--- config.mk ---
export PLATFORM = asap7
export DESIGN_NAME = arithmetic_left_shifter_seq_flat
export DESIGN_NICKNAME = d
export VERILOG_FILES = /design/src/rtl/arithmetic_left_shifter_seq_pkg.sv /design/src/rtl/arithmetic_left_shifter_seq_if.sv /design/src/rtl/arithmetic_left_shifter_seq.sv /design/src/flat_wrapper.sv
export SDC_FILE = /design/constraint.sdc
export NUM_CORES = 1
export LEC_CHECK = 0
export BUFFER_PORTS_ARGS = -buffer_cell BUFx4_ASAP7_75t_R
export CORE_MARGIN = 1.2
export CORE_UTILIZATION = 57
export CORNER = WC
export DETAILED_ROUTE_END_ITERATION = 10
export PLACE_DENSITY = 0.79
export SYNTH_ARGS = -nofsm -noshare
export SYNTH_HDL_FRONTEND = slang
export SYNTH_SLANG_ARGS = --single-unit
--- constraint.sdc ---
# times in ps, capacitances in fF
create_clock -name clk -period 540 [get_ports clk]
set_clock_uncertainty 20 [all_clocks]
set_input_delay 54 -clock clk [delete_from_list [all_inputs] [get_ports clk]]
set_output_delay 54 -clock clk [all_outputs]
set_load 5 [all_outputs]
--- src/rtl/arithmetic_left_shifter_seq_pkg.sv ---
// Shared constants and state encoding for the sequential shifters.
package arithmetic_left_shifter_seq_pkg;

  localparam int unsigned DATA_WIDTH  = 16;
  localparam int unsigned SHAMT_WIDTH = 5;

  localparam logic [1:0] S_IDLE  = 2'd0;
  localparam logic [1:0] S_SHIFT = 2'd1;
  localparam logic [1:0] S_DONE  = 2'd2;

  typedef enum logic [1:0] {
    StIdle  = S_IDLE,
    StShift = S_SHIFT,
    StDone  = S_DONE
  } state_e;

endpackage

--- src/rtl/arithmetic_left_shifter_seq_if.sv ---
// Start/done handshake and data bus between the control unit and the shifter.
interface arithmetic_left_shifter_seq_if
  import arithmetic_left_shifter_seq_pkg::*;
#(
  parameter int unsigned WIDTH   = DATA_WIDTH,
  parameter int unsigned SHAMT_W = SHAMT_WIDTH
);

  logic               start;
  logic [WIDTH-1:0]   in;
  logic [SHAMT_W-1:0] shamt;
  logic               busy;
  logic               done;
  logic [WIDTH-1:0]   out;
  logic               overflow;

  // Requester side (control unit).
  modport master (
    output start, in, shamt,
    input  busy, done, out, overflow
  );

  // Shifter side.
  modport slave (
    input  start, in, shamt,
    output busy, done, out, overflow
  );

endinterface

--- src/rtl/arithmetic_left_shifter_seq.sv ---
// Multi-cycle arithmetic left shifter: one bit per clock, signed-overflow detect.
module arithmetic_left_shifter_seq
  import arithmetic_left_shifter_seq_pkg::*;
#(
  parameter int unsigned WIDTH   = DATA_WIDTH,
  parameter int unsigned SHAMT_W = SHAMT_WIDTH
) (
  input logic                         clk,
  input logic                         rst_n,
  arithmetic_left_shifter_seq_if.slave bus
);

  localparam int unsigned CNT_W = $clog2(WIDTH + 1);

  state_e            state_q, state_d;
  logic [WIDTH-1:0]  sreg_q, sreg_d;
  logic [CNT_W-1:0]  count_q, count_d;
  logic              ovf_acc_q, ovf_acc_d;
  logic [WIDTH-1:0]  out_q, out_d;
  logic              overflow_q, overflow_d;

  logic [CNT_W-1:0]  cap_count;
  logic [WIDTH-1:0]  sreg_shl;
  logic              ovf_step;

  // Shifts beyond WIDTH produce the same result as WIDTH, so cap the iteration count.
  always_comb begin
    if (32'(bus.shamt) > WIDTH) begin
      cap_count = CNT_W'(WIDTH);
    end else begin
      cap_count = CNT_W'(bus.shamt);
    end
  end

  // The bit about to leave must match the new sign bit, otherwise the product has overflowed.
  always_comb begin
    sreg_shl = {sreg_q[WIDTH-2:0], 1'b0};
    ovf_step = sreg_q[WIDTH-1] ^ sreg_q[WIDTH-2];
  end

  // State register.
  always_ff @(posedge clk) begin
    if (!rst_n) begin
      state_q <= StIdle;
    end else begin
      state_q <= state_d;
    end
  end

  // Next-state logic; start is only honoured in idle.
  always_comb begin
    state_d = state_q;
    unique case (state_q)
      StIdle: begin
        if (bus.start) begin
          state_d = (cap_count == '0) ? StDone : StShift;
        end
      end
      StShift: begin
        if (count_q == CNT_W'(1)) begin
          state_d = StDone;
        end
      end
      StDone:  state_d = StIdle;
      default: state_d = StIdle;
    endcase
  end

  // Outputs are pure decodes of the registered state.
  always_comb begin
    bus.busy = (state_q == StShift) || (state_q == StDone);
    bus.done = (state_q == StDone);
  end

  // Datapath next-state; out/overflow only load on the edge entering done.
  always_comb begin
    sreg_d     = sreg_q;
    count_d    = count_q;
    ovf_acc_d  = ovf_acc_q;
    out_d      = out_q;
    overflow_d = overflow_q;
    unique case (state_q)
      StIdle: begin
        if (bus.start) begin
          sreg_d    = bus.in;
          count_d   = cap_count;
          ovf_acc_d = 1'b0;
          if (cap_count == '0) begin
            out_d      = bus.in;
            overflow_d = 1'b0;
          end
        end
      end
      StShift: begin
        sreg_d    = sreg_shl;
        count_d   = count_q - CNT_W'(1);
        ovf_acc_d = ovf_acc_q | ovf_step;
        if (count_q == CNT_W'(1)) begin
          out_d      = sreg_shl;
          overflow_d = ovf_acc_q | ovf_step;
        end
      end
      default: ;
    endcase
  end

  // Datapath registers; reset also aborts any operation in flight.
  always_ff @(posedge clk) begin
    if (!rst_n) begin
      sreg_q     <= '0;
      count_q    <= '0;
      ovf_acc_q  <= 1'b0;
      out_q      <= '0;
      overflow_q <= 1'b0;
    end else begin
      sreg_q     <= sreg_d;
      count_q    <= count_d;
      ovf_acc_q  <= ovf_acc_d;
      out_q      <= out_d;
      overflow_q <= overflow_d;
    end
  end

  // Drive the result bus from the held registers.
  always_comb begin
    bus.out      = out_q;
    bus.overflow = overflow_q;
  end

endmodule

--- src/flat_wrapper.sv ---
// flat-port wrapper written by rule: the top's interface ports become plain ports
module arithmetic_left_shifter_seq_flat import arithmetic_left_shifter_seq_pkg::*;
#(
  parameter int unsigned WIDTH   = DATA_WIDTH,
  parameter int unsigned SHAMT_W = SHAMT_WIDTH
)
  (clk, rst_n, bus_start, bus_in, bus_shamt, bus_busy, bus_done, bus_out, bus_overflow);
  arithmetic_left_shifter_seq_if #(.WIDTH(WIDTH), .SHAMT_W(SHAMT_W)) bus_i ();
  input logic clk;
  input logic rst_n;
  input wire logic [$bits(bus_i.start)-1:0] bus_start;
  input wire logic [$bits(bus_i.in)-1:0] bus_in;
  input wire logic [$bits(bus_i.shamt)-1:0] bus_shamt;
  output wire logic [$bits(bus_i.busy)-1:0] bus_busy;
  output wire logic [$bits(bus_i.done)-1:0] bus_done;
  output wire logic [$bits(bus_i.out)-1:0] bus_out;
  output wire logic [$bits(bus_i.overflow)-1:0] bus_overflow;
  assign bus_i.start = bus_start;
  assign bus_i.in = bus_in;
  assign bus_i.shamt = bus_shamt;
  assign bus_busy = bus_i.busy;
  assign bus_done = bus_i.done;
  assign bus_out = bus_i.out;
  assign bus_overflow = bus_i.overflow;
  arithmetic_left_shifter_seq #(.WIDTH(WIDTH), .SHAMT_W(SHAMT_W)) u_core (.clk(clk), .rst_n(rst_n), .bus(bus_i));
endmodule
--- asap7_excerpts/config.mk ---
# Excerpt of asap7/config.mk
# A value set with ?= is a default, which the design's own settings replace.
export DONT_USE_CELLS          = *x1p*_ASAP7* *xp*_ASAP7*
export DONT_USE_CELLS          += SDF* ICG*
export IO_PLACER_H             ?= M4
export IO_PLACER_V             ?= M5
export MIN_ROUTING_LAYER       ?= M2
export MIN_CLK_ROUTING_LAYER   ?= M4
export MAX_ROUTING_LAYER       ?= M7
--- asap7_excerpts/tech.lef ---
# Excerpt of asap7/lef/asap7_tech_1x_201209.lef
LAYER M2
  TYPE ROUTING ;
  DIRECTION HORIZONTAL ;
  WIDTH 0.018 ;
  PITCH 0.045 0.036 ;
END M2
LAYER M3
  TYPE ROUTING ;
  DIRECTION VERTICAL ;
  PITCH 0.036 ;
  WIDTH 0.018 ;
END M3
LAYER M4
  TYPE ROUTING ;
  DIRECTION HORIZONTAL ;
  PITCH 0.048 ;
  WIDTH 0.024 ;
END M4
LAYER M5
  TYPE ROUTING ;
  DIRECTION VERTICAL ;
  PITCH 0.048 ;
  WIDTH 0.024 ;
END M5
LAYER M6
  TYPE ROUTING ;
  DIRECTION HORIZONTAL ;
  PITCH 0.064 ;
  WIDTH 0.032 ;
END M6
LAYER M7
  TYPE ROUTING ;
  DIRECTION VERTICAL ;
  PITCH 0.064 ;
  WIDTH 0.032 ;
  TYPE ROUTING ;
  DIRECTION VERTICAL ;
END M7
# Excerpt of asap7/lef/asap7sc7p5t_28_R_1x_220121a.lef
SITE asap7sc7p5t
  CLASS CORE ;
  SIZE 0.054 BY 0.270 ;
END asap7sc7p5t
--- asap7_excerpts/setRC.tcl ---
# Excerpt of asap7/setRC.tcl
# kohm/um and fF/um, for estimates until the routed wires are extracted.
set_layer_rc -layer M2 -resistance 4.62311E-02 -capacitance 1.84542E-01
set_layer_rc -layer M3 -resistance 3.63251E-02 -capacitance 1.53955E-01
set_layer_rc -layer M4 -resistance 2.03083E-02 -capacitance 1.89434E-01
set_layer_rc -layer M5 -resistance 1.93005E-02 -capacitance 1.71593E-01
set_layer_rc -layer M6 -resistance 1.18619E-02 -capacitance 1.76146E-01
set_layer_rc -layer M7 -resistance 1.25311E-02 -capacitance 1.47030E-01
set_wire_rc -signal -resistance 3.23151E-02 -capacitance 1.73323E-01
set_wire_rc -clock -resistance 5.13971E-02 -capacitance 1.44549E-01
--- asap7_excerpts/cells.lib ---
/* Parts of the Liberty data used for synthesis and timing (excerpt, values as in the source). It
   holds, for a selection of cell families, the type with the most total area after synthesis (run
   1). Some cells of the worst setup path after layout (run 1) are included. Delay tables are given
   for some arcs of that path, cut to the rows and columns near its slews and loads. Of an arc's
   conditions, only those that set its delay on the path are kept. Units and nominal conditions, the
   same in each file, are given once. Everything else is left out. */
/* asap7/lib/NLDM/asap7sc7p5t_AO_RVT_SS_nldm_211120.lib.gz */
library (asap7sc7p5t_AO_RVT_SS_nldm_211120) {
  delay_model : table_lookup;
  capacitive_load_unit (1,ff);
  leakage_power_unit : "1pW";
  time_unit : "1ps";
  voltage_unit : "1V";
  nom_temperature : 100;
  nom_voltage : 0.63;
  operating_conditions (PVT_0P63V_100C) {
    process : 1;
    temperature : 100;
    voltage : 0.63;
  }
  lu_table_template (delay_template_7x7_x1) {
    variable_1 : input_net_transition;
    variable_2 : total_output_net_capacitance;
  }
  cell (AO31x2_ASAP7_75t_R) {
    area : 0.23328;
    leakage_power () {
      value : 2994.63;
    }
    pin (Y) {
      direction : output;
      function : "(A1 * A2 * A3) + (B)";
      timing () {
        related_pin : "A2";
        timing_sense : positive_unate;
        timing_type : combinational;
        cell_rise (delay_template_7x7_x1) {
          index_1 ("160, 320");
          index_2 ("1.44, 2.88, 5.76");
          values ( \
            "57.9306, 64.0954, 74.5241", \
            "74.2088, 80.821, 91.6289" \
          );
        }
      }
    }
    pin (A1) {
      direction : input;
      capacitance : 1.02485;
    }
    pin (A2) {
      direction : input;
      capacitance : 0.952211;
    }
    pin (A3) {
      direction : input;
      capacitance : 0.942882;
    }
    pin (B) {
      direction : input;
      capacitance : 0.85922;
    }
  }
}
/* asap7/lib/NLDM/asap7sc7p5t_INVBUF_RVT_SS_nldm_220122.lib.gz */
library (asap7sc7p5t_INVBUF_RVT_SS_nldm_211120) {
  lu_table_template (delay_template_7x7_x1) {
    variable_1 : input_net_transition;
    variable_2 : total_output_net_capacitance;
  }
  cell (INVx1_ASAP7_75t_R) {
    area : 0.04374;
    pin (Y) {
      direction : output;
      function : "!A";
      timing () {
        related_pin : "A";
        timing_sense : negative_unate;
        timing_type : combinational;
        cell_fall (delay_template_7x7_x1) {
          index_1 ("40, 80, 160");
          index_2 ("2.88, 5.76");
          values ( \
            "31.9242, 45.8725", \
            "44.0278, 61.344", \
            "60.0924, 84.6722" \
          );
        }
      }
    }
    pin (A) {
      direction : input;
      capacitance : 0.578766;
    }
  }
}
/* asap7/lib/NLDM/asap7sc7p5t_OA_RVT_SS_nldm_211120.lib.gz */
library (asap7sc7p5t_OA_RVT_SS_nldm_211120) {
  lu_table_template (delay_template_7x7_x1) {
    variable_1 : input_net_transition;
    variable_2 : total_output_net_capacitance;
  }
  cell (OA211x2_ASAP7_75t_R) {
    area : 0.11664;
    leakage_power () {
      value : 2244.72;
    }
    pin (Y) {
      direction : output;
      function : "(A1 * B * C) + (A2 * B * C)";
    }
    pin (A1) {
      direction : input;
      capacitance : 0.452518;
    }
    pin (A2) {
      direction : input;
      capacitance : 0.481403;
    }
    pin (B) {
      direction : input;
      capacitance : 0.364942;
    }
    pin (C) {
      direction : input;
      capacitance : 0.375156;
    }
  }
  cell (OAI21x1_ASAP7_75t_R) {
    area : 0.11664;
    pin (Y) {
      direction : output;
      function : "(!A1 * !A2) + (!B)";
      timing () {
        related_pin : "B";
        timing_sense : negative_unate;
        timing_type : combinational;
        when : "(!A1 * A2)";
        cell_rise (delay_template_7x7_x1) {
          index_1 ("40, 80");
          index_2 ("5.76, 11.52, 23.04, 46.08");
          values ( \
            "37.7898, 56.5249, 93.3597, 166.807", \
            "51.2348, 71.7405, 108.416, 181.954" \
          );
        }
      }
    }
    pin (A1) {
      direction : input;
      capacitance : 1.02824;
    }
    pin (A2) {
      direction : input;
      capacitance : 0.874367;
    }
    pin (B) {
      direction : input;
      capacitance : 1.16756;
    }
  }
}
/* asap7/lib/NLDM/asap7sc7p5t_SEQ_RVT_SS_nldm_220123.lib */
library (asap7sc7p5t_SEQ_RVT_SS_nldm_220123) {
  lu_table_template (delay_template_7x7) {
    variable_1 : input_net_transition;
    variable_2 : total_output_net_capacitance;
  }
  cell (DFFHQNx1_ASAP7_75t_R) {
    area : 0.2916;
    leakage_power () {
      value : 3148.24;
    }
    pin (QN) {
      direction : output;
      function : "IQN";
      timing () {
        related_pin : "CLK";
        timing_sense : non_unate;
        timing_type : rising_edge;
        cell_rise (delay_template_7x7) {
          index_1 ("20, 40, 80");
          index_2 ("2.88, 5.76, 11.52");
          values ( \
            "94.5251, 115.641, 153.635", \
            "101.323, 122.435, 160.434", \
            "111.686, 132.8, 170.79" \
          );
        }
      }
    }
    pin (CLK) {
      direction : input;
      capacitance : 0.446638;
    }
    pin (D) {
      direction : input;
      capacitance : 0.524726;
    }
    ff (IQN,IQNN) {
      clocked_on : "CLK";
      next_state : "!D";
    }
  }
}
/* asap7/lib/NLDM/asap7sc7p5t_SIMPLE_RVT_SS_nldm_211120.lib.gz */
library (asap7sc7p5t_SIMPLE_RVT_SS_nldm_211120) {
  lu_table_template (delay_template_7x7_x1) {
    variable_1 : input_net_transition;
    variable_2 : total_output_net_capacitance;
  }
  cell (AND2x2_ASAP7_75t_R) {
    area : 0.08748;
    leakage_power () {
      value : 2258.46;
    }
    pin (Y) {
      direction : output;
      function : "(A * B)";
    }
    pin (A) {
      direction : input;
      capacitance : 0.447496;
    }
    pin (B) {
      direction : input;
      capacitance : 0.490388;
    }
  }
  cell (NAND2x1_ASAP7_75t_R) {
    area : 0.08748;
    leakage_power () {
      value : 1019.9;
    }
    pin (Y) {
      direction : output;
      function : "(!A) + (!B)";
    }
    pin (A) {
      direction : input;
      capacitance : 0.924899;
    }
    pin (B) {
      direction : input;
      capacitance : 0.924444;
    }
  }
  cell (OR4x2_ASAP7_75t_R) {
    area : 0.11664;
    pin (Y) {
      direction : output;
      function : "(A) + (B) + (C) + (D)";
      timing () {
        related_pin : "B";
        timing_sense : positive_unate;
        timing_type : combinational;
        cell_fall (delay_template_7x7_x1) {
          index_1 ("40, 80");
          index_2 ("5.76, 11.52");
          values ( \
            "92.6951, 111", \
            "101.132, 119.363" \
          );
        }
      }
    }
    pin (A) {
      direction : input;
      capacitance : 0.552405;
    }
    pin (B) {
      direction : input;
      capacitance : 0.507768;
    }
    pin (C) {
      direction : input;
      capacitance : 0.505396;
    }
    pin (D) {
      direction : input;
      capacitance : 0.523285;
    }
  }
}
The excerpt's cells in the synthesized netlist (run 1)

Cells by type:

| cell                          | number | area of all instances (sq um) |
|---|---|---|
| DFFHQNx1                      | 41     | 11.956 |
| OA211x2                       | 35     | 4.082 |
| AO31x2                        | 13     | 3.033 |
| AND2x2                        | 24     | 2.100 |
| NAND2x1                       | 23     | 2.012 |
| INVx1                         | 40     | 1.750 |
| OAI21x1                       | 2      | 0.233 |
| OR4x2                         | 1      | 0.117 |
| types not in the excerpt (18) | 108    | 10.104 |
| total                         | 287    | 35.386 |

Slew, load and delay along the final worst setup path (run 1)

With extracted wires. A load is pins plus wire; the timer also models wire resistance, so a delay can differ from the table's value at that load.

Path kind: flip-flop to flip-flop
Launch clock arrival: 81.0 ps

Arcs:

| cell     | pins    | edge in and out | input wire delay (ps) | slew at the input (ps) | fanout | load (fF) | cell delay (ps) |
|---|---|---|---|---|---|---|---|
| DFFHQNx1 | CLK->QN | rise->rise      | 0.0                   | 60.7                   | 10     | 6.82      | 134.5 |
| INVx1    | A->Y    | rise->fall      | 0.6                   | 114.9                  | 7      | 4.53      | 62.6 |
| OR4x2    | B->Y    | fall->fall      | 0.3                   | 74.6                   | 18     | 9.86      | 111.8 |
| OAI21x1  | B->Y    | fall->rise      | 0.6                   | 76.5                   | 17     | 17.21     | 86.7 |
| AO31x2   | A2->Y   | rise->rise      | 3.4                   | 266.5                  | 1      | 0.68      | 65.3 |

Arrival: 546.9 ps
Data required time: 579.3 ps
Setup slack: 32.5 ps

==> impl_metrics.ini, run 1 <==
[job]
maxCapViolCount = 0

[route]
via_count = 2565
drtIter0Drc = 70
wl_m2_um = 259
routed_wl_um = 630
dr_wl_m3_um = 275
drtAntennaViolNets = 0
wl_m4_um = 74
routed_via_density = 6.88
wl_per_cell_um = 1.69
firstDrtPassIters = 2
drc = 0

[layout]
finalNetCount = 340
fillerInstances = 336
area_delta_synth_final_pct = 14.1
fin_util = 0.682
drive_gt1_frac = 0.486
antenna_cells = 0
final_area_um2 = 40.4
regArea_um2 = 12.0
multiInputGateArea_um2 = 19.4

[hold_path]
worstHoldStart = bus_in[10]
min_delay_worst_endpoint = u_core.bus.out[10]
min_path_cells = 3
hp-class = in -> reg

[placement]
dp_hpwl_um = 451
place.gp.congestion = 0.544
placed_area_um2 = 39.7
portBuffers = 42

[clock_network]
cts_buffers = 5
postCtsSetupBuffers = 0
hold_buffers = 0
clockBufferDepth = 2
clkTransAtPathRegs_ps = 67
postCtsResizedCells = 0
cts-root-buf = BUFx2
cts_tree = built
worstSkewPairLatency_ps = 83
h-tree-depth = 2
cts.sinks = 41

[yosys]
synth_simple_gate_area_frac = 0.206
synth.cell_area_um2 = 35.4
syn_nets = 311
synthTopCellsByArea = DFFHQNx1, OA211x2, AO31x2, AND2x2, NAND2x1
synthXorXnorAreaFrac = 0.00453
synth.most_common_cell = DFFHQNx1
synthTopCellsByCount = DFFHQNx1, INVx1, OA211x2
synth_fa_ha_area_frac = 0
synthArstFlopShare = 0
synth_seq_area_share = 0.338
synth.avg_cell_area_um2 = 0.123
ys_warn_count = 1
synth_seq_cells = 41
synth_top_area_frac = 0.338
synth_cell_types = 26
synth-compound-area-share = 0.339
synth_flop_cell = DFFHQNx1
synth_top_area_cell = DFFHQNx1
synthCells = 287
synth_comb_area_leader = compound AO/OA/AOI/OAI gates

[pwr]
p_leak_uw = 0.543
powerDensity_nw_per_um2 = 4160
vdd_ir_drop_max_uv = 1410

[sta]
slew_viol_final = 0
hold_viol = 0
setup_viol = 0
worst_slew_pin_slew_ps = 267
timing.slew.headroom = 0.167
min_period_ps = 508
tns_ps = 0
rsz0062_at_grt = false
fin_crit_sh = 0.940
max_clock_freq_mhz = 1970

[setup_path]
max_stage_delay_ps = 135
critPathArrivalTime_ps = 547
crit_required_ps = 579
crit_slowest_cell = DFFHQNx1
critPathMaxFanout = 18
r2r_end = u_core.bus.out[3]
worstReg2RegStart = u_core.state_q[1]
crit_chain = INVx1, OR4x2, OAI21x1, AO31x2
cp-end-kind = flip-flop
ff2ff_path_depth = 4
rrSetupSlack_ps = 32
start_kind = flip-flop
critical_path_class = reg -> reg

[global_routing]
grt_pass1_wl_um = 1030
grt_usage = 0.0721
grt_start_max_net_pins = 60
grt_overflow = 0
grt_pass1_vias = 2305

[die]
coreArea_um2 = 59.2
rows = 28
die_h_um = 10.3
io_pins = 43
start_util = 0.598
dieArea_um2 = 106
die_x_um = 10.3

[run_status]
status = completed
-- layer usage --
| layer | up-vias | GRT usage | part of all wire |
|---|---|---|---|
| M7 | - | 0 | 0 |
| M5 | 0 | 0.0243 | 0.035 |
| M4 | 22 | 0.0313 | 0.12 |
| M6 | 0 | 0 | 0 |
| M2 | 1337 | 0.174 | 0.41 |
| M3 | 165 | 0.124 | 0.44 |
| M1 | 1041 | - | - |
-- power by group --
part / switching (µW) / internal, µW
Clock: 24.3 / 14.9
Sequential: 3.50 / 77.8
Combinational: 23.1 / 23.7
-- critical path: cells and delay by family, from the launching register on --
family / cells / cell delay [ps]
flops: 1 / 135
simple gates: 1 / 112
compound gates: 2 / 152
buf+inv: 1 / 63
-- cell families after synthesis --
group,count (synthesis)
flops,41
simple gates,81
compound gates,96
buf+inv,68
xor+xnor,1
-- worst max path at each step --
stage / from / endpoint / slack (ps)
6_report: u_core.state_q[1] / u_core.bus.out[3] / 32
5_1_grt: u_core.state_q[1] / u_core.bus.out[3] / 21
4_1_cts: u_core.state_q[1] / u_core.bus.out[3] / 41
3_5_place_dp: bus_shamt[4] / u_core.bus.out[11] / 51
3_3_place_gp: bus_shamt[4] / u_core.bus.out[7] / 53
2_1_floorplan: u_core.count_q[2] / u_core.bus.out[10] / 112
-- cell type report --
type,count,share of cell area
Clock buffer,6,0.0141
Timing Repair Buffer,50,0.121
Multi-Input combinational cell,178,0.481
Tap cell,56,0.0404
Sequential cell,41,0.296
Inverter,40,0.0433
Clock inverter,2,0.00361
-- sequential cells by signal (all words and copies together) (netlist names) --
register and count:
u_core.bus.out 16, u_core.sreg_q 16, u_core.state_q 2, u_core.count_q 5
u_core.bus.overflow 1, u_core.ovf_acc_q 1
-- placed cells by master (no fill, tap or decap) --
| cell | instances |
|---|---|
| BUFx4 | 42 |
| DFFHQNx1 | 41 |
| INVx1 | 40 |
| OA211x2 | 35 |
| AND2x2 | 24 |
| NAND2x1 | 23 |
| AND3x1 | 20 |
| AO21x1 | 20 |
| OA21x2 | 19 |
| AO31x2 | 13 |
| BUFx2 | 12 |
| OR3x1 | 5 |
| AO32x1 | 3 |
| OR2x2 | 2 |
| OR5x1 | 2 |
| OAI21x1 | 2 |
| AOI21x1 | 2 |
| INVx3 | 2 |
| NOR2x1 | 1 |
| XNOR2x2 | 1 |
| OR4x2 | 1 |
| OAI22x1 | 1 |
| AND5x1 | 1 |
| NOR3x1 | 1 |
| OA31x2 | 1 |
| AND4x1 | 1 |
| BUFx10 | 1 |
| BUFx3 | 1 |
-- metrics by stage --
| stage | worst slack (ps) | cells | total power (µW) | hold slack, ps |
|---|---|---|---|---|
| after floorplan | 112 | 287 | 124 | 66.3 |
| after global placement | 53.4 | 365 | 131 | 81.9 |
| after detailed placement | 50.8 | 365 | 131 | 81.8 |
| after CTS | 41.2 | 373 | 167 | 14.3 |
| after global routing | 21.4 | 373 | 173 | 7.07 |
| final | 32.5 | 373 | 168 | 14.7 |
Note: power is estimated with default switching activity, not from simulation.
==> run 2, diff against run 1 <==
Settings changed: ABC_AREA set to 1, BUFFER_PORTS_ARGS -buffer_cell BUFx4_ASAP7_75t_R to not set, CORE_UTILIZATION 57 to 40, DONT_BUFFER_PORTS set to 1, PLACE_DENSITY 0.79 to 0.55.
==> run 2 against run 1 <==
  * First-iteration DRC count is 60% lower
  * Via count fell by 14%
  * Total power increased by 46%
  * Sequential power rose by 21%
  * Critical path type is now reg -> out
  * Critical endpoint is now bus_busy
  * Highest routed layer unchanged
==> impl_metrics.ini, run 2 <==
[route]
firstDrtPassIters = 2
drc = 0
routed_wl_um = 623
wl_per_cell_um = 1.81
drtIter0Drc = 28
drtAntennaViolNets = 0
via_count = 2201
routed_via_density = 6.38

[setup_path]
worstSetupStartpoint = u_core.state_q[0]
worstReg2RegStart = u_core.count_q[1]
crit_slowest_cell = DFFHQNx1
cp-endpoint = bus_busy
r2r_end = u_core.bus.out[8]
path_buf_inv = 1
cp.depth = 3
critical_path_class = reg -> out
critPathMaxFanout = 35
cp-end-kind = output pin
cp_top_family = flip-flops
crit_chain = NOR2x2, BUFx3, OR2x2
start_kind = flip-flop
ff2ff_path_depth = 6
max_stage_delay_ps = 121
rrSetupSlack_ps = 64
crit_required_ps = 466
critPathArrivalTime_ps = 403

[yosys]
synth_flop_cell = DFFHQNx1
synth_seq_area_share = 0.335
synth.most_common_cell = DFFHQNx1
synth_cell_types = 25
synthTopCellsByArea = DFFHQNx1, NAND2x1, NAND3x1, AOI21x1, OAI21x1
synth_seq_cells = 41
synthTopCellsByCount = DFFHQNx1, NAND2x1, INVx1
synthArstFlopShare = 0
synthCells = 273
ys_warn_count = 1
synth.cell_area_um2 = 35.7
synth.avg_cell_area_um2 = 0.131
synth_top_area_frac = 0.335
synth_top_area_cell = DFFHQNx1
syn_nets = 297

[layout]
regArea_um2 = 12.0
multiInputGateArea_um2 = 18.3
area_delta_synth_final_pct = 2.66
fin_util = 0.425
finalNetCount = 300
final_common_cell = DFFHQNx1
antenna_cells = 0
fillerInstances = 451
drive_gt1_frac = 0.332
layout_common_cells = DFFHQNx1, NAND2x1, BUFx2

[clock_network]
cts.sinks = 41
worstSkewPairLatency_ps = 84
postCtsSetupBuffers = 0
h-tree-depth = 2
cts_tree = built
cts_buffers = 5
clockBufferDepth = 2
cts-root-buf = BUFx2
clkTransAtPathRegs_ps = 63

[job]
maxCapViolCount = 0

[sta]
hold_viol = 0
rsz0062_at_grt = false
setup_viol = 0
min_period_ps = 477
fin_crit_sh = 0.884
tns_ps = 0
layout_setup_ws_ps = 62.9
max_clock_freq_mhz = 2100
worst_slew_pin_slew_ps = 274
slew_viol_final = 0
timing.slew.headroom = 0.143

[pwr]
powerDensity_nw_per_um2 = 6660
vdd_ir_drop_max_uv = 1340
p_leak_uw = 0.366

[run_status]
status = completed

[die]
die_x_um = 11.8
rows = 34
io_pins = 43
die_h_um = 11.8
dieArea_um2 = 140
coreArea_um2 = 86.3
start_util = 0.414

[placement]
place_ws_ps = 72.2
place.gp.congestion = 0.525
portBuffers = 0
dp_hpwl_um = 448

[hold_path]
hp-class = in -> reg

[global_routing]
grt_pass1_vias = 2042
grt_overflow = 0
grt_pass1_wl_um = 1010
grt_usage = 0.0567
grt_start_max_net_pins = 36
[run 2: what timing repair did]
item | CTS | global route
hold buffers | 22 | 2
endpoints found under the hold margin | 38 | 3
resized for setup | 0 | 1
endpoints found under the setup margin | 0 | 1
[run 2: routing by layer]
layer	global-route usage	vias to the layer above	wire [µm]
M1	-	889	-
M2	0.136	1179	274
M3	0.0977	104	262
M4	0.0237	29	57
M5	0.0218	0	28
M6	0	0	0
M7	0	-	0
[run 2: logic make-up after synthesis]
family,share of synthesized area
xor+xnor,0.00449
flops,0.335
buf+inv,0.154
simple gates,0.227
compound gates,0.281
[run 2: area by class of cell]
| type | count | share of cell area |
|---|---|---|
| Sequential cell | 41 | 0.326 |
| Timing Repair Buffer | 30 | 0.0609 |
| Tap cell | 68 | 0.0541 |
| Clock buffer | 6 | 0.0155 |
| Inverter | 31 | 0.0410 |
| Clock inverter | 2 | 0.00398 |
| Multi-Input combinational cell | 167 | 0.498 |
[run 2: worst min path at each step]
stage	start	endpoint	cells past startpoint
final	bus_shamt[4]	u_core.state_q[0]	5
after global routing	bus_shamt[4]	u_core.state_q[0]	5
after CTS	bus_in[4]	u_core.bus.out[4]	3
after detailed placement	rst_n	u_core.count_q[4]	2
after global placement	rst_n	u_core.count_q[4]	2
after floorplan	rst_n	u_core.count_q[1]	3
[run 2: worst min-delay path, stage by stage]
cell and delay [ps]:
INVx1 10, NAND2x1 17, NOR2x1 17, OR3x1 25, AOI21x1 14
[run 2: where the power goes]
part	internal [µW]	switching [µW]	leakage, µW	total [µW]
Clock	14.9	24.7	0.0111	39.6
Sequential	90.5	7.95	0.112	98.6
Combinational	38.6	67.2	0.243	106
Total	144	99.9	0.366	244
[run 2: per-stage QoR]
| step | power [µW] | instances | instance area (µm²) | hold slack (ps) |
|---|---|---|---|---|
| 6_report | 244 | 345 | 36.7 | 2.45 |
| 5_1_grt | 254 | 345 | 36.7 | 1.67 |
| 2_1_floorplan | 215 | 273 | 35.7 | 60.9 |
| 3_5_place_dp | 205 | 313 | 34.2 | 38.8 |
| 3_3_place_gp | 205 | 313 | 34.2 | 38.9 |
| 4_1_cts | 246 | 343 | 36.5 | 0.842 |
